Note: the PDK is modified. The flow below ran on ASAP7 with modified .lib files, in which the cells' delays, pin capacitances and power were randomly rescaled. The results are therefore not those of the original ASAP7. The other PDK files (.lef, .gds, wire RC) are unchanged.

### src/rtl/clint_pkg.sv
// rtl/clint_pkg.sv - CLINT register offsets, FSM encoding and byte-mask helper
package clint_pkg;

  localparam logic [15:0] CLINT_MSIP     = 16'h0000;
  localparam logic [15:0] CLINT_MTIMECMP = 16'h4000;
  localparam logic [15:0] CLINT_MTIME    = 16'hBFF8;

  typedef enum logic {
    ST_IDLE = 1'b0,
    ST_RESP = 1'b1
  } state_t;

  function automatic logic [63:0] apply_mask(input logic [63:0] old,
                                             input logic [63:0] wdata,
                                             input logic [7:0]  mask);
    logic [63:0] r;
    r = old;
    for (int i = 0; i < 8; i++) begin
      if (mask[i]) r[8*i +: 8] = wdata[8*i +: 8];
    end
    return r;
  endfunction

endpackage

### src/rtl/clint_tick.sv
// rtl/clint_tick.sv - mtime prescaler, one tick every TICK_DIV cycles
module clint_tick #(
  parameter int unsigned TICK_DIV = 1
) (
  input  logic clk,
  input  logic rst,
  output logic tick
);

  localparam int unsigned CW = (TICK_DIV > 1) ? $clog2(TICK_DIV) : 1;
  localparam logic [CW-1:0] LAST = CW'(TICK_DIV - 1);

  logic [CW-1:0] cnt;

  assign tick = (cnt == LAST);

  always_ff @(posedge clk or negedge rst) begin
    if (!rst) begin
      cnt <= '0;
    end else if (tick) begin
      cnt <= '0;
    end else begin
      cnt <= cnt + CW'(1);
    end
  end

endmodule

### src/rtl/clint.sv
// rtl/clint.sv - core-local interruptor: msip, mtimecmp, mtime behind a req/resp port
module clint
  import clint_pkg::*;
#(
  parameter int unsigned TICK_DIV   = 1,
  parameter bit          BASE_CHECK = 1'b1
) (
  input  logic        clk,
  input  logic        rst,
  input  logic        req_valid,
  output logic        req_ready,
  input  logic        req_wen,
  input  logic [15:0] req_addr,
  input  logic [63:0] req_wdata,
  input  logic [7:0]  req_wmask,
  output logic        resp_valid,
  input  logic        resp_ready,
  output logic [63:0] resp_rdata,
  output logic        resp_err,
  output logic        time_irq,
  output logic        soft_irq
);

  state_t      state, state_nxt;
  logic        hs, wr_en;
  logic        hit_msip, hit_cmp, hit_time, unmapped;
  logic        tick;
  logic        msip;
  logic [63:0] mtime, mtimecmp;
  logic [63:0] mtime_base, mtime_nxt, rd_val;

  assign req_ready  = (state == ST_IDLE);
  assign resp_valid = (state == ST_RESP);
  assign hs         = req_valid & req_ready;
  assign wr_en      = hs & req_wen;

  assign hit_msip = (req_addr == CLINT_MSIP);
  assign hit_cmp  = (req_addr == CLINT_MTIMECMP);
  assign hit_time = (req_addr == CLINT_MTIME);
  assign unmapped = ~(hit_msip | hit_cmp | hit_time);

  clint_tick #(.TICK_DIV(TICK_DIV)) u_tick (
    .clk  (clk),
    .rst  (rst),
    .tick (tick)
  );

  // A same-cycle MTIME write overlays the incremented value, so unwritten bytes still advance.
  assign mtime_base = tick ? (mtime + 64'd1) : mtime;
  assign mtime_nxt  = (wr_en & hit_time) ? apply_mask(mtime_base, req_wdata, req_wmask)
                                         : mtime_base;

  always_comb begin
    rd_val = '0;
    if (hit_msip)      rd_val = {63'd0, msip};
    else if (hit_cmp)  rd_val = mtimecmp;
    else if (hit_time) rd_val = mtime;
  end

  always_ff @(posedge clk or negedge rst) begin
    if (!rst) begin
      mtime      <= '0;
      mtimecmp   <= '1;
      msip       <= 1'b0;
      time_irq   <= 1'b0;
      resp_rdata <= '0;
      resp_err   <= 1'b0;
    end else begin
      mtime    <= mtime_nxt;
      time_irq <= (mtime >= mtimecmp);
      if (wr_en & hit_cmp) mtimecmp <= apply_mask(mtimecmp, req_wdata, req_wmask);
      if (wr_en & hit_msip & req_wmask[0]) msip <= req_wdata[0];
      if (hs) begin
        resp_rdata <= req_wen ? 64'd0 : rd_val;
        resp_err   <= BASE_CHECK ? unmapped : 1'b0;
      end
    end
  end

  assign soft_irq = msip;

  always_ff @(posedge clk or negedge rst) begin
    if (!rst) state <= ST_IDLE;
    else      state <= state_nxt;
  end

  always_comb begin
    state_nxt = state;
    case (state)
      ST_IDLE: if (hs) state_nxt = ST_RESP;
      ST_RESP: if (resp_ready) state_nxt = ST_IDLE;
      default: state_nxt = ST_IDLE;
    endcase
  end

endmodule

### config.mk
export PLATFORM = asap7
export DESIGN_NAME = clint
export DESIGN_NICKNAME = d
export VERILOG_FILES = /design/src/rtl/clint_pkg.sv /design/src/rtl/clint_tick.sv /design/src/rtl/clint.sv
export SDC_FILE = /design/constraint.sdc
export NUM_CORES = 1
export LEC_CHECK = 0
export BUFFER_PORTS_ARGS = -buffer_cell BUFx2_ASAP7_75t_R
export CAP_MARGIN = 20
export CORE_ASPECT_RATIO = 2
export CORE_MARGIN = 1.2
export CORE_UTILIZATION = 35
export CORNER = TC
export DETAILED_ROUTE_END_ITERATION = 12
export PLACE_DENSITY = 0.56
export SETUP_SLACK_MARGIN = 50.0
export SYNTH_ARGS = -nofsm -noshare
export SYNTH_HDL_FRONTEND = slang
export SYNTH_SLANG_ARGS = --single-unit
export TC_NLDM_LIB_FILES = /design/modified/asap7sc7p5t_AO_RVT_TT_nldm_211120.lib /design/modified/asap7sc7p5t_INVBUF_RVT_TT_nldm_220122.lib /design/modified/asap7sc7p5t_OA_RVT_TT_nldm_211120.lib /design/modified/asap7sc7p5t_SIMPLE_RVT_TT_nldm_211120.lib /design/modified/asap7sc7p5t_SEQ_RVT_TT_nldm_220123.lib
### constraint.sdc
# times in ps, capacitances in fF
create_clock -name clk -period 413 [get_ports clk]
set_input_delay 61.95 -clock clk [delete_from_list [all_inputs] [get_ports clk]]
set_output_delay 61.95 -clock clk [all_outputs]
set_load 2 [all_outputs]
### asap7_excerpts/config.mk
# Some lines of asap7/config.mk
# A value set with ?= is a default, which the design's own settings replace.
export DONT_USE_CELLS          = *x1p*_ASAP7* *xp*_ASAP7*
export DONT_USE_CELLS          += SDF* ICG*
export IO_PLACER_H             ?= M4
export IO_PLACER_V             ?= M5
export PLACE_DENSITY ?= 0.60
export MIN_ROUTING_LAYER       ?= M2
export MIN_CLK_ROUTING_LAYER   ?= M4
export MAX_ROUTING_LAYER       ?= M7
### asap7_excerpts/tech.lef
# Some lines of asap7/lef/asap7_tech_1x_201209.lef
LAYER M1
  TYPE ROUTING ;
  DIRECTION VERTICAL ;
  PITCH 0.036 ;
  WIDTH 0.018 ;
END M1
LAYER M2
  TYPE ROUTING ;
  DIRECTION HORIZONTAL ;
  WIDTH 0.018 ;
  PITCH 0.045 0.036 ;
END M2
LAYER M3
  TYPE ROUTING ;
  DIRECTION VERTICAL ;
  PITCH 0.036 ;
  WIDTH 0.018 ;
END M3
LAYER M4
  TYPE ROUTING ;
  DIRECTION HORIZONTAL ;
  PITCH 0.048 ;
  WIDTH 0.024 ;
END M4
LAYER M5
  TYPE ROUTING ;
  DIRECTION VERTICAL ;
  PITCH 0.048 ;
  WIDTH 0.024 ;
END M5
LAYER M6
  TYPE ROUTING ;
  DIRECTION HORIZONTAL ;
  PITCH 0.064 ;
  WIDTH 0.032 ;
END M6
LAYER M7
  TYPE ROUTING ;
  DIRECTION VERTICAL ;
  PITCH 0.064 ;
  WIDTH 0.032 ;
  TYPE ROUTING ;
  DIRECTION VERTICAL ;
END M7
# Some lines of asap7/lef/asap7sc7p5t_28_R_1x_220121a.lef
SITE asap7sc7p5t
  CLASS CORE ;
  SIZE 0.054 BY 0.270 ;
END asap7sc7p5t
### asap7_excerpts/setRC.tcl
# Some lines of asap7/setRC.tcl
# Resistance in kohm and capacitance in fF, per um of wire. Final timing uses extracted values instead.
set_layer_rc -layer M2 -resistance 4.62311E-02 -capacitance 1.84542E-01
set_layer_rc -layer M3 -resistance 3.63251E-02 -capacitance 1.53955E-01
set_layer_rc -layer M4 -resistance 2.03083E-02 -capacitance 1.89434E-01
set_layer_rc -layer M5 -resistance 1.93005E-02 -capacitance 1.71593E-01
set_layer_rc -layer M6 -resistance 1.18619E-02 -capacitance 1.76146E-01
set_layer_rc -layer M7 -resistance 1.25311E-02 -capacitance 1.47030E-01
set_wire_rc -signal -resistance 3.23151E-02 -capacitance 1.73323E-01
set_wire_rc -clock -resistance 5.13971E-02 -capacitance 1.44549E-01
### asap7_excerpts/modified/cells.lib
/* Modified .lib (not the original ASAP7 values) */
/* Excerpt of the modified library that the flow read. Cells: for some kinds of gate, the type with
   the most total area after synthesis of the first run. It also covers part of the worst setup path
   after synthesis of the first run. Delay tables are given for some arcs of that path, cut to the
   rows and columns near its slews and loads. Where several tables fit an arc's edges, the slowest
   sets its delay; tables that set no delay on this path are left out. Further tables are examples,
   with their first few index points only. All files have the units and conditions of the first.
   Everything else is left out. */
/* /design/modified/asap7sc7p5t_AO_RVT_TT_nldm_211120.lib (modified) */
library (asap7sc7p5t_AO_RVT_TT_nldm_211120) {
  delay_model : table_lookup;
  capacitive_load_unit (1,ff);
  leakage_power_unit : "1pW";
  time_unit : "1ps";
  voltage_unit : "1V";
  nom_voltage : 0.7;
  lu_table_template (delay_template_7x7_x1) {
    variable_1 : input_net_transition;
    variable_2 : total_output_net_capacitance;
  }
  cell (AO21x1_ASAP7_75t_R) {
    area : 0.08748;
    leakage_power () {
      value : 92.2131;
    }
    pin (Y) {
      direction : output;
      function : "(A1 * A2) + (B)";
      max_capacitance : 46.08;
      timing () {
        related_pin : "A1";
        timing_sense : positive_unate;
        timing_type : combinational;
        cell_rise (delay_template_7x7_x1) {
          index_1 ("5, 10, 20");
          index_2 ("0.72, 1.44, 2.88");
          values ( \
            "17.5016, 20.9368, 27.1787", \
            "18.6646, 22.098, 28.3343", \
            "20.8007, 24.2378, 30.4868" \
          );
        }
      }
    }
    pin (A1) {
      direction : input;
      capacitance : 0.533784;
    }
    pin (A2) {
      direction : input;
      capacitance : 0.547219;
    }
    pin (B) {
      direction : input;
      capacitance : 0.547908;
    }
  }
}
/* /design/modified/asap7sc7p5t_INVBUF_RVT_TT_nldm_220122.lib (modified) */
library (asap7sc7p5t_INVBUF_RVT_TT_nldm_211120) {
  lu_table_template (delay_template_7x7_x1) {
    variable_1 : input_net_transition;
    variable_2 : total_output_net_capacitance;
  }
  cell (BUFx2_ASAP7_75t_R) {
    area : 0.0729;
    leakage_power () {
      value : 208.732;
    }
    pin (Y) {
      direction : output;
      function : "A";
      max_capacitance : 92.16;
      timing () {
        related_pin : "A";
        timing_sense : positive_unate;
        timing_type : combinational;
        cell_fall (delay_template_7x7_x1) {
          index_1 ("5, 10, 20, 40");
          index_2 ("2.88, 5.76, 11.52");
          values ( \
            "15.2776, 19.0142, 25.8857", \
            "16.4895, 20.2266, 27.0984", \
            "19.0416, 22.731, 29.6753", \
            "23.7293, 27.481, 34.3806" \
          );
        }
      }
    }
    pin (A) {
      direction : input;
      capacitance : 0.502222;
    }
  }
  cell (INVx1_ASAP7_75t_R) {
    area : 0.04374;
    leakage_power () {
      value : 80.8309;
    }
    pin (Y) {
      direction : output;
      function : "!A";
      max_capacitance : 46.08;
      timing () {
        related_pin : "A";
        timing_sense : negative_unate;
        timing_type : combinational;
        cell_rise (delay_template_7x7_x1) {
          index_1 ("5, 10, 20");
          index_2 ("0.72, 1.44");
          values ( \
            "5.66386, 8.06982", \
            "7.13348, 9.52504", \
            "9.50642, 12.5203" \
          );
        }
      }
    }
    pin (A) {
      direction : input;
      capacitance : 0.51454;
    }
  }
}
/* /design/modified/asap7sc7p5t_OA_RVT_TT_nldm_211120.lib (modified) */
library (asap7sc7p5t_OA_RVT_TT_nldm_211120) {
  lu_table_template (delay_template_7x7_x1) {
    variable_1 : input_net_transition;
    variable_2 : total_output_net_capacitance;
  }
  power_lut_template (power_template_7x7_x1) {
    variable_1 : input_transition_time;
    variable_2 : total_output_net_capacitance;
  }
  cell (OA21x2_ASAP7_75t_R) {
    area : 0.10206;
    pin (Y) {
      direction : output;
      function : "(A1 * B) + (A2 * B)";
      max_capacitance : 92.16;
      timing () {
        related_pin : "B";
        timing_sense : positive_unate;
        timing_type : combinational;
        when : "(A1 * !A2)";
        cell_rise (delay_template_7x7_x1) {
          index_1 ("10, 20");
          index_2 ("1.44, 2.88");
          values ( \
            "19.7315, 22.8929", \
            "21.6999, 24.8561" \
          );
        }
      }
    }
    pin (A1) {
      direction : input;
      capacitance : 0.538043;
    }
    pin (A2) {
      direction : input;
      capacitance : 0.567344;
    }
    pin (B) {
      direction : input;
      capacitance : 0.555474;
    }
  }
  cell (OA22x2_ASAP7_75t_R) {
    area : 0.1458;
    leakage_power () {
      value : 160.3;
    }
    pin (Y) {
      direction : output;
      function : "(A1 * B1) + (A1 * B2) + (A2 * B1) + (A2 * B2)";
      max_capacitance : 92.16;
      internal_power () {
        related_pin : "B2";
        when : "(!A1 * A2 * !B1)";
        rise_power (power_template_7x7_x1) {
          index_1 ("5, 10, 20");
          index_2 ("1.44, 2.88, 5.76");
          values ( \
            "0.130427, 0.136774, 0.143315", \
            "0.127811, 0.133918, 0.140571", \
            "0.123719, 0.12823, 0.134744" \
          );
        }
      }
    }
    pin (A1) {
      direction : input;
      capacitance : 0.530818;
    }
    pin (A2) {
      direction : input;
      capacitance : 0.568287;
    }
    pin (B1) {
      direction : input;
      capacitance : 0.485147;
    }
    pin (B2) {
      direction : input;
      capacitance : 0.538019;
    }
  }
}
/* /design/modified/asap7sc7p5t_SIMPLE_RVT_TT_nldm_211120.lib (modified) */
library (asap7sc7p5t_SIMPLE_RVT_TT_nldm_211120) {
  lu_table_template (delay_template_7x7_x1) {
    variable_1 : input_net_transition;
    variable_2 : total_output_net_capacitance;
  }
  power_lut_template (power_template_7x7_x1) {
    variable_1 : input_transition_time;
    variable_2 : total_output_net_capacitance;
  }
  cell (AND3x1_ASAP7_75t_R) {
    area : 0.08748;
    leakage_power () {
      value : 171.292;
    }
    pin (Y) {
      direction : output;
      function : "(A * B * C)";
      max_capacitance : 46.08;
      timing () {
        related_pin : "A";
        timing_sense : positive_unate;
        timing_type : combinational;
        cell_rise (delay_template_7x7_x1) {
          index_1 ("5, 10, 20");
          index_2 ("0.72, 1.44, 2.88");
          values ( \
            "20.589, 24.1445, 30.2249", \
            "21.8071, 25.407, 31.4176", \
            "24.5012, 27.9976, 34.0675" \
          );
        }
      }
    }
    pin (A) {
      direction : input;
      capacitance : 0.495394;
    }
    pin (B) {
      direction : input;
      capacitance : 0.464533;
    }
    pin (C) {
      direction : input;
      capacitance : 0.463924;
    }
  }
  cell (MAJx2_ASAP7_75t_R) {
    area : 0.13122;
    leakage_power () {
      value : 159.279;
    }
    pin (Y) {
      direction : output;
      function : "(A * B) + (A * C) + (B * C)";
      max_capacitance : 92.16;
      timing () {
        related_pin : "A";
        timing_sense : positive_unate;
        timing_type : combinational;
        cell_rise (delay_template_7x7_x1) {
          index_1 ("5, 10, 20");
          index_2 ("1.44, 2.88, 5.76");
          values ( \
            "17.6633, 20.7976, 26.1193", \
            "18.8656, 21.9937, 27.3152", \
            "21.5022, 24.618, 29.9389" \
          );
        }
      }
    }
    pin (A) {
      direction : input;
      capacitance : 0.651404;
    }
    pin (B) {
      direction : input;
      capacitance : 1.2292;
    }
    pin (C) {
      direction : input;
      capacitance : 1.04532;
    }
  }
  cell (NAND2x1_ASAP7_75t_R) {
    area : 0.08748;
    leakage_power () {
      value : 124.993;
    }
    pin (Y) {
      direction : output;
      function : "(!A) + (!B)";
      max_capacitance : 46.08;
      timing () {
        related_pin : "B";
        timing_sense : negative_unate;
        timing_type : combinational;
        cell_rise (delay_template_7x7_x1) {
          index_1 ("10, 20, 40");
          index_2 ("0.72, 1.44");
          values ( \
            "11.0766, 14.3538", \
            "14.5062, 18.2901", \
            "19.3757, 24.5384" \
          );
        }
      }
      internal_power () {
        related_pin : "B";
        rise_power (power_template_7x7_x1) {
          index_1 ("5, 10");
          index_2 ("0.72, 1.44, 2.88");
          values ( \
            "0.0988865, 0.10282, 0.106006", \
            "0.0949962, 0.0980781, 0.101643" \
          );
        }
      }
    }
    pin (A) {
      direction : input;
      capacitance : 0.732735;
    }
    pin (B) {
      direction : input;
      capacitance : 0.732845;
    }
  }
  cell (NOR2x1_ASAP7_75t_R) {
    area : 0.08748;
    leakage_power () {
      value : 91.9103;
    }
    pin (Y) {
      direction : output;
      function : "(!A * !B)";
      max_capacitance : 46.08;
      timing () {
        related_pin : "A";
        timing_sense : negative_unate;
        timing_type : combinational;
        cell_rise (delay_template_7x7_x1) {
          index_1 ("5, 10, 20");
          index_2 ("0.72, 1.44, 2.88");
          values ( \
            "5.88756, 7.66735, 11.1736", \
            "6.84139, 8.63524, 12.1597", \
            "8.3558, 10.3519, 13.8953" \
          );
        }
      }
    }
    pin (A) {
      direction : input;
      capacitance : 0.991346;
    }
    pin (B) {
      direction : input;
      capacitance : 1.00701;
    }
  }
  cell (OR2x2_ASAP7_75t_R) {
    area : 0.08748;
    pin (Y) {
      direction : output;
      function : "(A) + (B)";
      max_capacitance : 92.16;
      timing () {
        related_pin : "B";
        timing_sense : positive_unate;
        timing_type : combinational;
        cell_fall (delay_template_7x7_x1) {
          index_1 ("20, 40, 80");
          index_2 ("1.44, 2.88, 5.76, 11.52");
          values ( \
            "31.1467, 35.0506, 41.5476, 52.9997", \
            "37.9234, 41.8858, 48.4159, 59.8956", \
            "47.4867, 51.626, 58.3624, 70.0653" \
          );
        }
      }
    }
    pin (A) {
      direction : input;
      capacitance : 0.46618;
    }
    pin (B) {
      direction : input;
      capacitance : 0.479103;
    }
  }
  cell (OR3x1_ASAP7_75t_R) {
    area : 0.08748;
    leakage_power () {
      value : 148.18;
    }
    pin (Y) {
      direction : output;
      function : "(A) + (B) + (C)";
      max_capacitance : 46.08;
    }
    pin (A) {
      direction : input;
      capacitance : 0.544188;
    }
    pin (B) {
      direction : input;
      capacitance : 0.508817;
    }
    pin (C) {
      direction : input;
      capacitance : 0.50908;
    }
  }
  cell (OR5x1_ASAP7_75t_R) {
    area : 0.11664;
    pin (Y) {
      direction : output;
      function : "(A) + (B) + (C) + (D) + (E)";
      max_capacitance : 46.08;
      timing () {
        related_pin : "E";
        timing_sense : positive_unate;
        timing_type : combinational;
        cell_fall (delay_template_7x7_x1) {
          index_1 ("10, 20");
          index_2 ("0.72, 1.44, 2.88");
          values ( \
            "53.0443, 58.1981, 66.5041", \
            "55.1929, 60.3526, 68.6517" \
          );
        }
      }
    }
    pin (A) {
      direction : input;
      capacitance : 0.475328;
    }
    pin (B) {
      direction : input;
      capacitance : 0.432094;
    }
    pin (C) {
      direction : input;
      capacitance : 0.430566;
    }
    pin (D) {
      direction : input;
      capacitance : 0.431145;
    }
    pin (E) {
      direction : input;
      capacitance : 0.465468;
    }
  }
  cell (TIEHIx1_ASAP7_75t_R) {
    area : 0.04374;
    leakage_power () {
      value : 0.973285;
    }
    pin (H) {
      direction : output;
      function : "1";
    }
  }
  cell (XNOR2x2_ASAP7_75t_R) {
    area : 0.16038;
    leakage_power () {
      value : 201.056;
    }
    pin (Y) {
      direction : output;
      function : "(A * B) + (!A * !B)";
      max_capacitance : 92.16;
      timing () {
        related_pin : "A";
        timing_sense : positive_unate;
        timing_type : combinational;
        when : "B";
        cell_rise (delay_template_7x7_x1) {
          index_1 ("5, 10, 20");
          index_2 ("1.44, 2.88");
          values ( \
            "21.0035, 24.5481", \
            "22.1109, 25.655", \
            "24.2671, 27.7996" \
          );
        }
      }
    }
    pin (A) {
      direction : input;
      capacitance : 0.904569;
    }
    pin (B) {
      direction : input;
      capacitance : 0.874524;
    }
  }
}
/* /design/modified/asap7sc7p5t_SEQ_RVT_TT_nldm_220123.lib (modified) */
library (asap7sc7p5t_SEQ_RVT_TT_nldm_220123) {
  lu_table_template (delay_template_7x7) {
    variable_1 : input_net_transition;
    variable_2 : total_output_net_capacitance;
  }
  power_lut_template (passive_power_template_7x1) {
    variable_1 : input_transition_time;
  }
  cell (DFFASRHQNx1_ASAP7_75t_R) {
    area : 0.37908;
    leakage_power () {
      value : 476.116;
    }
    pin (QN) {
      direction : output;
      function : "IQN";
      max_capacitance : 46.08;
      timing () {
        related_pin : "CLK";
        timing_sense : non_unate;
        timing_type : rising_edge;
        cell_rise (delay_template_7x7) {
          index_1 ("5, 10");
          index_2 ("0.72, 1.44, 2.88");
          values ( \
            "38.9774, 42.9192, 49.4012", \
            "40.2881, 44.2287, 50.7151" \
          );
        }
      }
    }
    pin (CLK) {
      direction : input;
      capacitance : 0.398093;
      internal_power () {
        when : "(!D * !RESETN * !SETN * !QN)";
        rise_power (passive_power_template_7x1) {
          index_1 ("5, 10");
          values ( \
            "0.19759, 0.19544" \
          );
        }
      }
    }
    pin (D) {
      direction : input;
      capacitance : 0.483044;
    }
    pin (RESETN) {
      direction : input;
      capacitance : 0.636219;
    }
    pin (SETN) {
      direction : input;
      capacitance : 0.928327;
    }
    ff (IQN,IQNN) {
      clear : "!SETN";
      clocked_on : "CLK";
      next_state : "!D";
      preset : "!RESETN";
    }
  }
}
The following results are with the modified .lib, not the original.
# After elaboration in Yosys (flattened, before gate mapping)
# Index checks and enable logic that the tools add are counted.
[word_totals] register_bits=197 input_bits=93 out_inout_bits=69 wordCells=57
[classes] addsub=2 magnitude_cmp=1 eq_ne=2 n_mux=18 bitwise=10 n_reduce_logical=9
[ops] op="$mux W64" n=6
[ops] op="$add A64 B1 Y64 const B" n=1
[ops] op="$ge A64 B64 Y1" n=1
[ops] op="$mux W8" n=8
[ops] op="$eq A16 B15 Y1 const B" n=1
[ops] op="$eq A16 B16 Y1 const B" n=1
[ops] op="$logic_not A16 Y1" n=1
[ops] op="$reduce_and A2 Y1" n=8
[ops] op="$and A1 B1 Y1" n=6
[ops] op="$mux W1" n=3
[ops] op="$not A1 Y1" n=2
[ops] op="$or A1 B1 Y1" n=2
[ops] op="$pmux W1 S2" n=1
[ops] op="$add A1 B1 Y1 const B" n=1

# Depth between registers and ports, before layout
# Gate-level depths: netlist of the first run.
[logic_depth] depth_word=5 ltp_mapped=10 depth_no_buf=7

# Hierarchy
# From an unflattened synthesis of the first run, not the netlist that was laid out.
[hier_totals] cells_unflattened=1164 hier_area_um2=171.650
[modules_own_cells] module="clint" n_inst=1 cells_per_inst=1162 area_per_inst_um2=171.534 seq_area_each_um2=74.300
[modules_own_cells] module="clint_tick" n_inst=1 cells_per_inst=2 area_per_inst_um2=0.117 seq_area_each_um2=0.000

# Least setup slack after synthesis of the first run
# OpenSTA, ideal clock, no wires.
[synth_timing] path_type="input -> register" start="input port req_addr[8]" end="register mtimecmp[4]" setup_time_ps=14.1 t_arrival_ps=394.9 required_time_ps=398.9 slack_ps=4.1 stages=10 n_path_buf=3 cell_sequence="OR4x1 > OR5x1 > OR5x1 > OR2x2 > BUFx2 > OR3x1 > BUFx2 > BUFx2 > NAND2x1 > OA21x2"
[synth_between] elab_chain_len=3
[synth_rtl] element="from (decl)" line="clint.sv:13" text="input logic [15:0] req_addr,"
[synth_rtl] element="$eq A16 B15 Y1" line="clint.sv:38" text="assign hit_cmp = (req_addr == CLINT_MTIMECMP);"
[synth_rtl] element="$and A1 B1 Y1" line="clint.sv:71" text="if (wr_en & hit_cmp) mtimecmp <= apply_mask(mtimecmp, req_wdata, req_wmask);"
[synth_rtl] element="$reduce_and A2 Y1 (no line)"
[synth_rtl] element="to (signal assigned)" line="clint.sv:71"
[synth_rtl] element="to (decl)" line="clint.sv:29" text="logic [63:0] mtime, mtimecmp;"
# No other way between the ends.
# A chain may end at the register's enable or synchronous reset.

# Worst setup path in the final report of the first run
[layout_timing] start="register mtime[13]" end="register mtime[63]"
[layout_between] elab_chain_len=4
[layout_rtl] element="from (decl)" line="clint.sv:29"
[layout_rtl] element="from (signal assigned)" line="clint.sv:69" text="mtime <= mtime_nxt;"
[layout_rtl] element="$add A64 B1 Y64 (*)" line="clint.sv:49" text="assign mtime_base = tick ? (mtime + 64'd1) : mtime;"
[layout_rtl] element="$mux W64 (*)" line="clint.sv:49"
[layout_rtl] element="$mux W8" line="clint_pkg.sv:19" text="if (mask[i]) r[8*i +: 8] = wdata[8*i +: 8];"
[layout_rtl] element="$mux W64 (*)" line="clint.sv:50" text="assign mtime_nxt = (wr_en & hit_time) ? apply_mask(mtime_base, req_wdata, req_wmask)"
[layout_rtl] element="named net mtime_nxt[63]" line="clint.sv:30" text="logic [63:0] mtime_base, mtime_nxt, rd_val;"
# The timed path passes the listed nets; every way through them passes the cells marked *.

# Cells and area after synthesis of the first run, for the excerpt's cell types
[synth_cells_by_type] cell_type="DFFASRHQNx1" n=196 total_area_um2=74.300
[synth_cells_by_type] cell_type="OA22x2" n=68 total_area_um2=9.914
[synth_cells_by_type] cell_type="NAND2x1" n=99 total_area_um2=8.661
[synth_cells_by_type] cell_type="XNOR2x2" n=50 total_area_um2=8.019
[synth_cells_by_type] cell_type="OA21x2" n=76 total_area_um2=7.757
[synth_cells_by_type] cell_type="INVx1" n=152 total_area_um2=6.648
[synth_cells_by_type] cell_type="AO21x1" n=71 total_area_um2=6.211
[synth_cells_by_type] cell_type="BUFx2" n=71 total_area_um2=5.176
[synth_cells_by_type] cell_type="OR3x1" n=43 total_area_um2=3.762
[synth_cells_by_type] cell_type="AND3x1" n=36 total_area_um2=3.149
[synth_cells_by_type] cell_type="OR5x1" n=15 total_area_um2=1.750
[synth_cells_by_type] cell_type="OR2x2" n=19 total_area_um2=1.662
[synth_cells_by_type] cell_type="NOR2x1" n=17 total_area_um2=1.487
[synth_cells_by_type] cell_type="MAJx2" n=11 total_area_um2=1.443
[synth_cells_by_type] cell_type="TIEHIx1" n=1 total_area_um2=0.044
[synth_cells_by_type] cell_type="types not in the excerpt (25)" n=239 total_area_um2=30.472
[synth_cells_by_type] cell_type="total" n=1164 total_area_um2=170.455

# Slew, load and delay along the worst setup path after synthesis of the first run
# OpenSTA, ideal clock, no wires.
[synth_launch] path_type="input -> register" input_arrival_ps=62.0
[synth_path_arcs] cell_type="OR4x1" pins="D to Y" edges="fall to fall" input_slew_ps=0.0 fanout=1 load_fF=0.47 cell_delay_ps=39.0 t_out_ps=101.0
[synth_path_arcs] cell_type="OR5x1" pins="E to Y" edges="fall to fall" input_slew_ps=13.9 fanout=1 load_fF=0.43 cell_delay_ps=51.8 t_out_ps=152.8
[synth_path_arcs] cell_type="OR5x1" pins="D to Y" edges="fall to fall" input_slew_ps=16.0 fanout=6 load_fF=3.51 cell_delay_ps=70.1 t_out_ps=222.8
[synth_path_arcs] cell_type="OR2x2" pins="B to Y" edges="fall to fall" input_slew_ps=40.6 fanout=7 load_fF=3.56 cell_delay_ps=43.6 t_out_ps=266.4
[synth_path_arcs] cell_type="BUFx2" pins="A to Y" edges="fall to fall" input_slew_ps=21.5 fanout=10 load_fF=4.98 cell_delay_ps=22.1 t_out_ps=288.5
[synth_path_arcs] cell_type="OR3x1" pins="C to Y" edges="fall to fall" input_slew_ps=15.1 fanout=1 load_fF=0.50 cell_delay_ps=33.1 t_out_ps=321.6
[synth_path_arcs] cell_type="BUFx2" pins="A to Y" edges="fall to fall" input_slew_ps=12.4 fanout=7 load_fF=4.90 cell_delay_ps=19.7 t_out_ps=341.3
[synth_path_arcs] cell_type="BUFx2" pins="A to Y" edges="fall to fall" input_slew_ps=14.8 fanout=10 load_fF=6.00 cell_delay_ps=21.7 t_out_ps=363.0
[synth_path_arcs] cell_type="NAND2x1" pins="B to Y" edges="fall to rise" input_slew_ps=17.4 fanout=1 load_fF=0.56 cell_delay_ps=12.8 t_out_ps=375.8
[synth_path_arcs] cell_type="OA21x2" pins="B to Y" edges="rise to rise" input_slew_ps=17.2 fanout=1 load_fF=0.48 cell_delay_ps=19.1 t_out_ps=394.9
[synth_capture] t_arrival_ps=394.9 required_time_ps=398.9 slack_ps=4.1

The following results are with the modified .lib, not the original.
==> run_results.csv, run 1 <==
group,metric,value,unit
outcome,status,"finished clean",
worst_setup_path,r2r-end,"mtime[63]",
drt,routed_wl,4.73,mm
floorplanning,dieArea,605,sq um
place,place_congestion,0.573,
sta,tns,0,ps
worst_setup_path,required,450,ps
synth,synth_seq_cells,196,
worst_setup_path,rr_startpoint,"mtime[13]",
place,dp.cells,1745,
sta,tightestPinTransition,318,ps
place,place_area,198,sq um
clock_tree,cts_sinks,196,
drt,drt_iter0_drc,223,
place,portBuffers,161,
sta,min_period,383,ps
global_route,grt_pass1_vias,11881,
floorplanning,core_region_area,483,sq um
cells_and_area,syn_to_final_growth,21.9,%
global_route,grt_max_degree,76,
worst_setup_path,critPathLaunchType,"flip-flop",
clock_tree,clockBufferDepth,2,
cells_and_area,n_antenna_cell,0,
sta,period_share,92.7,%
synth,yosysSeqAreaShare,43.6,%
job,drv_cap,0,
pwr,ir_drop,2.97,mV
min_path,hold_class,"in2reg",
drt,postRouteAntennaNets,0,
cells_and_area,layout.nets,1651,
cells_and_area,drive_gt1_share,36.6,%
drt,wl_per_cell,2.63,microns
sta,final.setup_skew,5.88,ps
worst_setup_path,worstSetupStartpoint,"mtime[13]",
sta,setup_viol,0,
sta,grt_setup_unrepaired,"yes",
place,dp_hpwl,3.62,mm
clock_tree,h-tree-depth,4,
clock_tree,cts.hold.buffers_added,0,
global_route,grt_overflow_total,0,
cells_and_area,final_cells,1800,
clock_tree,worstSkewPairLatency,56,ps
floorplanning,initial_utilization,35.3,%
pwr,power.leakage,238,nW
worst_setup_path,endpoint,"mtime[63]",
worst_setup_path,path_max_fanout,4,
clock_tree,cts_tree,"built",
sta,hold_viol_final,0,
floorplanning,fp-row-count,115,
drt,via_per_inst,7.23,
pwr,powerDensity,4200,nW/um^2
sta,max-slew-margin-rel,0.779,%
clock_tree,cts_buffers,17,
worst_setup_path,r2r_setup_slack,30,ps
drt,dr.pass1.iters,4,
clock_tree,root_buffer,"BUFx8",
synth,syn_avg_cell_area,0.146,sq um
worst_setup_path,path_class,"reg2reg",
drt,vias,13009,
synth,synthCells,1164,
global_route,grt_pass1_wl,6.87,mm
synth,syn_area,170,sq um
worst_setup_path,rr_worst_depth,8,
floorplanning,fp.dieW,18.0,microns
synth,ys_warn_count,1,
cells_and_area,fin_area,208,sq um
worst_setup_path,arrival,420,ps
floorplanning,fp.dieH,33.6,microns
clock_tree,cts.clk_slew.worst_paths,11,ps
global_route,groute.usage.overall,9.25,%
worst_setup_path,cp-end-kind,"flip-flop",
sta,maxSlewViolCount,0,
drt,drc,0,
sta,max_freq,2.61,GHz
cells_and_area,fillerInstances,2510,
floorplanning,pin_count,162,
synth,synth_cell_types,40,
==> timing repair <==
action	in CTS	in global routing
pin swaps	19	18
endpoints found under the setup margin	19	23
setup buffers	11	13
gates resized for setup	1	8
==> cell type report <==
class | instances | area (sq um) | area share (%)
sequential | 196 | 74.3 | 35.8
tie | 196 | 8.57 | 4.13
inverter | 152 | 6.69 | 3.22
clock buffer | 20 | 5.79 | 2.79
multi-input combinational | 740 | 84.0 | 40.5
timing repair buffer | 255 | 20.5 | 9.88
tap | 230 | 6.71 | 3.23
clock inverter | 11 | 1.12 | 0.540
==> power breakdown <==
part           switching [W]  leakage, nW  internal [W]
Clock               0.000216         15.6      0.000291
Sequential        0.00000116         55.2      0.000288
Combinational      0.0000559          168     0.0000201
==> placed cells by master (no fill, tap or decap), types with 2 or more instances in the layout <==
cell / count
DFFASRHQNx1: 196
TIEHIx1: 196
BUFx2: 161
INVx1: 151
NAND2x1: 98
BUFx3: 85
OA21x2: 76
AO21x1: 71
OA22x2: 68
OAI22x1: 66
XNOR2x2: 50
OR3x1: 43
AND3x1: 36
OR4x1: 28
OA211x2: 25
AND2x2: 24
OR2x2: 18
NOR2x1: 16
BUFx16f: 16
OR5x1: 15
AND4x1: 15
OAI21x1: 14
AOI211x1: 13
AO22x1: 11
MAJx2: 11
AOI22x1: 9
BUFx6f: 9
INVx3: 6
AO221x1: 5
INVx4: 4
AND5x1: 4
AO32x1: 4
OR4x2: 3
NOR3x1: 2
AO21x2: 2
XOR2x2: 2
AOI21x1: 2
BUFx10: 2
==> metrics by stage <==
stage / setup WS [ps] / utilization, % / hold WS [ps] / total power (W)
CTS: 30.4 / 42.7 / 21.7 / 0.000878
floorplan: 24.0 / - / 41.0 / 0.000329
global route: 24.3 / 43.0 / 23.0 / 0.000898
global placement: 23.4 / 41.1 / 42.3 / 0.000370
detailed placement: 21.3 / 41.1 / 42.3 / 0.000370
finish: 30.2 / 43.0 / 26.1 / 0.000872
==> layer usage <==
layer  wire length (microns)  vias up  global-route usage [%]
M1                         -     4696                       -
M2                      1560     7487                    17.7
M3                      2660      719                    21.8
M4                       372      107                    2.55
M5                       133        0                    2.42
M6                         0        0                       0
M7                         0        -                       0
==> critical path, stage by stage, from the launching register on <==
cell and delay [ps]:
DFFASRHQNx1 45, BUFx3 16, OR3x1 38, OR5x1 64, OR4x2 64, OR4x1 57
OR3x1 42, XNOR2x1 23, OAI21x1 11
==> logic make-up (layout without fill, tap and decap cells) <==
logic type	count (synthesis)	after routing	share of synthesized area (%)
AO/OA/AOI/OAI	371	371	26.8
XOR/XNOR	53	53	5.00
adder cells (fa/ha/maj)	11	11	0.847
buffers and inverters	227	438	7.21
flip-flops	196	196	43.6
other	1	196	0.0257
AND/OR/NAND/NOR	305	305	16.5
==> cell usage after synthesis <==
cell           n  share of area (%)
XOR2x2         2               0.19
MAJx2         11               0.85
AND3x1        36                1.8
AND4x1        15               0.90
AO21x2         2               0.12
OR4x2          3               0.21
INVx1        152                3.9
BUFx6f         2               0.17
NOR3x1         2               0.19
OA21x2        76                4.6
AND2x2        24                1.2
AO22x1        11               0.85
NOR2x1        17               0.87
AO31x2         1               0.14
XNOR2x2       50                4.7
BUFx3          2               0.10
AO32x1         4               0.27
OR2x2         19               0.98
TIEHIx1        1              0.026
AO211x2        1               0.14
OR4x1         28                1.7
OR3x1         43                2.2
OAI22x1       66                5.6
AOI21x1        2               0.14
AOI22x1        9               0.77
AND5x1         4               0.27
OA22x2        68                5.8
NAND2x1       99                5.1
AO21x1        71                3.6
OR5x1         15                1.0
BUFx2         71                3.0
AO222x2        1               0.10
OA211x2       25                1.7
AO221x1        5               0.43
OAI21x1       14               0.96
AOI211x1      13                1.3
OA221x2        1               0.14
XNOR2x1        1               0.10
DFFASRHQNx1  196                 44
OA222x2        1               0.10
==> worst min path at each step <==
| stage | startpoint | slack (ps) | endpoint | cells past startpoint |
|---|---|---|---|---|
| floorplan | resp_rdata[10] | 41 | resp_rdata[10] | 1 |
| global placement | resp_rdata[45] | 42 | resp_rdata[45] | 1 |
| detailed placement | resp_rdata[5] | 42 | resp_rdata[5] | 1 |
| CTS | req_wdata[20] | 22 | mtimecmp[20] | 2 |
| global route | req_wdata[17] | 23 | mtimecmp[17] | 2 |
| finish | req_wdata[18] | 26 | mtimecmp[18] | 2 |
==> registers in the layout, indices dropped and copies added, names as in the netlist <==
register and cells:
soft_irq 1, resp_rdata 64, mtime 64, resp_valid 1, mtimecmp 64, resp_err 1
time_irq 1
No activity file was read; power rests on OpenSTA's default activity.
==> run 2: changes to the inputs <==
--- a/config.mk
+++ b/config.mk
@@ -11,6 +11,7 @@
 export CORE_MARGIN = 1.2
 export CORE_UTILIZATION = 35
 export CORNER = TC
+export CTS_BUF_LIST = BUFx4_ASAP7_75t_R
 export DETAILED_ROUTE_END_ITERATION = 12
 export PLACE_DENSITY = 0.56
 export SETUP_SLACK_MARGIN = 50.0
The following results are with the modified .lib, not the original.
==> run_results.csv, run 2 (synthesis gave the netlist of run 1 again) <==
group,metric,value,unit
outcome,status,"finished with violations",
outcome,violations,"max-slew violations",
place,dp_hpwl,3.62,mm
clock_tree,h-tree-depth,4,
cells_and_area,mostFrequentLayoutCells,"196 x DFFASRHQNx1, 196 x TIEHIx1, 160 x BUFx2",
place,portBuffers,161,
floorplanning,core_region_area,483,sq um
sta,max-slew-margin-rel,-0.727,%
worst_setup_path,path_common_cell,"OR3x1",
floorplanning,fp.dieW,18.0,microns
floorplanning,fp.dieH,33.6,microns
drt,postRouteAntennaNets,0,
drt,wl_per_cell,2.63,microns
worst_setup_path,slowest_stage,"OR4x2",
sta,holdWs,22.3,ps
clock_tree,clockBufferDepth,2,
cells_and_area,n_antenna_cell,0,
drt,vias,12965,
floorplanning,pin_count,162,
cells_and_area,syn_to_final_growth,19.6,%
worst_setup_path,cp.buffers_inverters,1,
worst_setup_path,worstPathCellList,"BUFx3, OR3x1, OR5x1, OR4x2, OR4x1, OR3x1, XNOR2x1, OAI21x1",
drt,dr.pass1.iters,4,
clock_tree,worstSkewPairLatency,57,ps
worst_setup_path,cp-end-kind,"flip-flop",
worst_setup_path,rr_worst_depth,8,
worst_setup_path,path_max_fanout,4,
global_route,grt_overflow_total,0,
job,drv_cap,0,
global_route,grt_max_degree,76,
cells_and_area,drive_gt1_share,36.5,%
drt,drt_iter0_drc,204,
pwr,finalPower,0.000632,W
worst_setup_path,crit_family,"simple AND/OR/NAND/NOR gates",
sta,grt_setup_unrepaired,"yes",
worst_setup_path,r2r-end,"mtime[63]",
min_path,hold_class,"in2reg",
sta,maxSlewViolCount,11,
cells_and_area,final_util,42.2,%
cells_and_area,fillerInstances,2522,
clock_tree,cts_tree,"built",
global_route,grt_pass1_wl,6.89,mm
worst_setup_path,path_class,"reg2reg",
sta,setup_viol,0,
sta,hold_viol_final,0,
worst_setup_path,rr_startpoint,"mtime[13]",
drt,via_per_inst,7.21,
drt,routed_wl,4.74,mm
drt,drc,0,
pwr,ir_drop,2.14,mV
worst_setup_path,slowest_delay,67,ps
cells_and_area,largestRegisters,"mtime x64, mtimecmp x64, resp_rdata x64",
worst_setup_path,worst-path-stages,8,
sta,max_freq,2.62,GHz
worst_setup_path,required,454,ps
clock_tree,cts.clk_slew.worst_paths,23,ps
cells_and_area,layout.nets,1650,
worst_setup_path,r2r_setup_slack,31,ps
clock_tree,cts_sinks,196,
place,place_congestion,0.573,
pwr,power.leakage,228,nW
sta,tns,0,ps
sta,period_share,92.5,%
sta,tightestPinTransition,322,ps
pwr,powerDensity,3100,nW/um^2
floorplanning,fp-row-count,115,
worst_setup_path,worstSetupStartpoint,"mtime[13]",
worst_setup_path,critPathLaunchType,"flip-flop",
global_route,groute.usage.overall,9.27,%
min_path,holdCritStartpoint,"req_wdata[15]",
worst_setup_path,endpoint,"mtime[63]",
sta,min_period,382,ps
sta,final.setup_skew,5.06,ps
clock_tree,cts.hold.buffers_added,0,
clock_tree,root_buffer,"BUFx4",
floorplanning,dieArea,605,sq um
clock_tree,cts_buffers,17,
floorplanning,initial_utilization,35.3,%
global_route,grt_pass1_vias,11910,
worst_setup_path,arrival,423,ps
run 2: changes by cell type in the layout (fill, tap and decap cells not counted), sizes merged:
| cell | previous run | this run |
|---|---|---|
| INV | 162 | 164 |
| BUF | 275 | 272 |
run 2: stage by stage:
stage / cell area (sq um) / instances / setup slack (ps)
3_3_place_gp: 198 / 1745 / 23.4
6_report: 204 / 1799 / 31.0
5_1_grt: 204 / 1799 / 23.2
3_5_place_dp: 198 / 1745 / 21.3
4_1_cts: 203 / 1791 / 31.6
2_1_floorplan: 179 / 1359 / 24.0
run 2: where the power goes:
group / switching, W / internal [W]
Combinational: 0.0000560 / 0.0000201
Clock: 0.000183 / 0.0000869
Sequential: 0.00000117 / 0.000285
run 2: per-layer routing:
metal	wire length, microns	track usage [%]	vias up
M7	0	0	-
M6	0	0	0
M5	121	2.19	0
M4	385	2.68	90
M3	2680	22.0	683
M2	1550	17.7	7498
M1	-	-	4694
run 2: worst min path at each step:
stage | endpoint | slack, ps | cells after the start
2_1_floorplan | resp_rdata[10] | 41 | 1
6_report | mtimecmp[15] | 22 | 2
5_1_grt | mtimecmp[15] | 17 | 2
3_3_place_gp | resp_rdata[45] | 42 | 1
3_5_place_dp | resp_rdata[5] | 42 | 1
4_1_cts | mtimecmp[16] | 19 | 2
run 2: timing repair:
item	4_1_cts	5_1_grt
pin swaps	23	16
setup buffers	15	8
setup endpoints to repair	19	24
gates resized for setup	5	7
run 2: cell type report:
cell class | instances | area (sq um) | area share [%]
multi-input combinational | 740 | 84.1 | 41.3
clock inverter | 13 | 1.24 | 0.608
inverter | 152 | 6.69 | 3.28
sequential | 196 | 74.3 | 36.4
timing repair buffer | 254 | 20.4 | 10.0
clock buffer | 18 | 1.84 | 0.901
tap | 230 | 6.71 | 3.29
tie | 196 | 8.57 | 4.20
==> run 3: changes to the inputs <==
--- a/config.mk
+++ b/config.mk
@@ -7,7 +7,7 @@
 export LEC_CHECK = 0
 export BUFFER_PORTS_ARGS = -buffer_cell BUFx2_ASAP7_75t_R
 export CAP_MARGIN = 20
-export CORE_ASPECT_RATIO = 2
+export CORE_ASPECT_RATIO = 0.9
 export CORE_MARGIN = 1.2
 export CORE_UTILIZATION = 35
 export CORNER = TC
The following results are with the modified .lib, not the original.
==> run_results.csv, run 3 (synthesis gave the netlist of run 1 again) <==
group,metric,value,unit
sta,final.setup_skew,5.54,ps
drt,drt_iter0_drc,227,
pwr,power.leakage,230,nW
sta,period_share,90.6,%
sta,maxSlewViolCount,0,
worst_setup_path,slowest_stage,"OR5x1",
drt,postRouteAntennaNets,0,
cells_and_area,drive_gt1_share,36.6,%
pwr,comb_power_share,11.9,%
job,drv_cap,0,
global_route,groute.usage.overall,8.97,%
worst_setup_path,arrival,418,ps
clock_tree,h-tree-depth,4,
floorplanning,core_region_area,476,sq um
global_route,grt_overflow_total,0,
worst_setup_path,rr_worst_depth,8,
clock_tree,cts_sinks,196,
worst_setup_path,path_class,"reg2reg",
floorplanning,pin_count,162,
sta,fin_ws,39.0,ps
floorplanning,fp.dieW,25.7,microns
worst_setup_path,cp-end-kind,"flip-flop",
sta,tns,0,ps
worst_setup_path,critPathLaunchType,"flip-flop",
cells_and_area,layout.nets,1653,
drt,via_per_inst,7.64,
pwr,power.share.clock,43.0,%
pwr,pwr-share-seq,45.1,%
sta,tightestPinTransition,215,ps
place,dp_slack,23.3,ps
pwr,ir_drop,1.57,mV
pwr,switchingPower,0.000242,W
cells_and_area,final_cells,1725,
sta,hold_viol_final,0,
global_route,grt_pass1_vias,11708,
clock_tree,cts_tree,"built",
clock_tree,cts.hold.buffers_added,0,
drt,wl_per_cell,2.59,microns
floorplanning,fp-row-count,76,
clock_tree,clockBufferDepth,2,
sta,grt_setup_unrepaired,"yes",
pwr,p_int,0.000392,W
drt,vias,13178,
floorplanning,dieArea,599,sq um
place,portBuffers,161,
floorplanning,initial_utilization,35.8,%
min_path,hold_class,"in2async",
cells_and_area,largestRegisters,"mtime x64, mtimecmp x64, resp_rdata x64",
drt,routed_wl,4.46,mm
floorplanning,fp.dieH,23.3,microns
clock_tree,worstSkewPairLatency,59,ps
clock_tree,cts.clk_slew.worst_paths,21,ps
drt,drc,0,
sta,max_freq,2.67,GHz
sta,max-slew-margin-rel,32.8,%
sta,min_period,374,ps
clock_tree,cts_buffers,17,
worst_setup_path,path_common_cell,"OR4x1",
drt,dr.pass1.iters,3,
pwr,powerDensity,3140,nW/um^2
sta,setup_viol,0,
pwr,p_sw_share,38.2,%
global_route,grt_max_degree,66,
place,place_congestion,0.578,
global_route,grt_pass1_wl,6.72,mm
worst_setup_path,worstPathCellList,"OR5x1, OR4x1, OR4x1, BUFx3, OR4x1, OR3x1, AOI211x1, AO21x2",
sta,holdWs,17.7,ps
worst_setup_path,required,457,ps
place,dp.cells,1669,
outcome,status,"finished clean",
cells_and_area,mostFrequentLayoutCells,"196 x DFFASRHQNx1, 196 x TIEHIx1, 160 x BUFx2",
clock_tree,root_buffer,"BUFx4",
cells_and_area,n_antenna_cell,0,
cells_and_area,syn_to_final_growth,18.5,%
place,dp_hpwl,3.36,mm
worst_setup_path,slowest_delay,67,ps
worst_setup_path,path_max_fanout,6,
run 3: changes by cell type in the layout (fill, tap and decap cells not counted), sizes merged:
cell	before	now
BUF	272	275
INV	164	165
run 3: metal layers:
layer  track usage [%]  wire [microns]
M2                21.8            1820
M3                16.8            2050
M4                2.81             440
M5                2.76             148
M6                   0               0
M7                   0               0
run 3: power by group through the flow:
stage / sequential [W] / clock [W] / combinational (W)
global placement: 0.000295 / 0 / 0.0000751
global route: 0.000286 / 0.000296 / 0.0000808
CTS: 0.000286 / 0.000278 / 0.0000755
floorplan: 0.000295 / 0 / 0.0000335
detailed placement: 0.000295 / 0 / 0.0000751
finish: 0.000286 / 0.000273 / 0.0000754
run 3: timing repair:
item	in CTS	in global routing
pin swaps	22	15
cloned	0	0
setup buffers	15	9
setup endpoints to repair	14	19
resized for setup	2	10
hold endpoints to repair	0	0
run 3: metrics by stage:
| stage | power (W) | area (sq um) | util [%] |
|---|---|---|---|
| 5_1_grt | 0.000663 | 202 | 42.4 |
| 3_5_place_dp | 0.000370 | 196 | 41.2 |
| 6_report | 0.000634 | 202 | 42.4 |
| 2_1_floorplan | 0.000329 | 179 | - |
| 4_1_cts | 0.000640 | 201 | 42.1 |
| 3_3_place_gp | 0.000370 | 196 | 41.2 |
run 3: critical path, delay by kind of cell (launching register included):
family | cells | cell delay [ps]
AO/OA/AOI/OAI | 2 | 38
buffers and inverters | 1 | 17
AND/OR/NAND/NOR | 5 | 256
flip-flops | 1 | 47
run 3: path summary, 6_finish.rpt:
kind | endpoint | slack (ps) | startpoint
worst max-delay path | mtime[61] | 39 | mtime[31]
worst min-delay path | resp_rdata[47] | 18 | rst
worst max register to register | mtime[61] | 39 | mtime[31]
worst min register to register | resp_rdata[43] | 42 | resp_rdata[43]
max in group asynchronous | mtimecmp[25] | 267 | rst
min in group clk | resp_valid | 21 | resp_ready
run 3: area by class of cell:
cell class | count | area [sq um]
Fill cell | 2535 | 275
Inverter | 152 | 6.65
Tie cell | 196 | 8.57
Sequential cell | 196 | 74.3
Multi-Input combinational cell | 740 | 84.1
Clock buffer | 18 | 1.84
Tap cell | 152 | 4.43
Timing Repair Buffer | 257 | 20.8
Clock inverter | 14 | 1.28
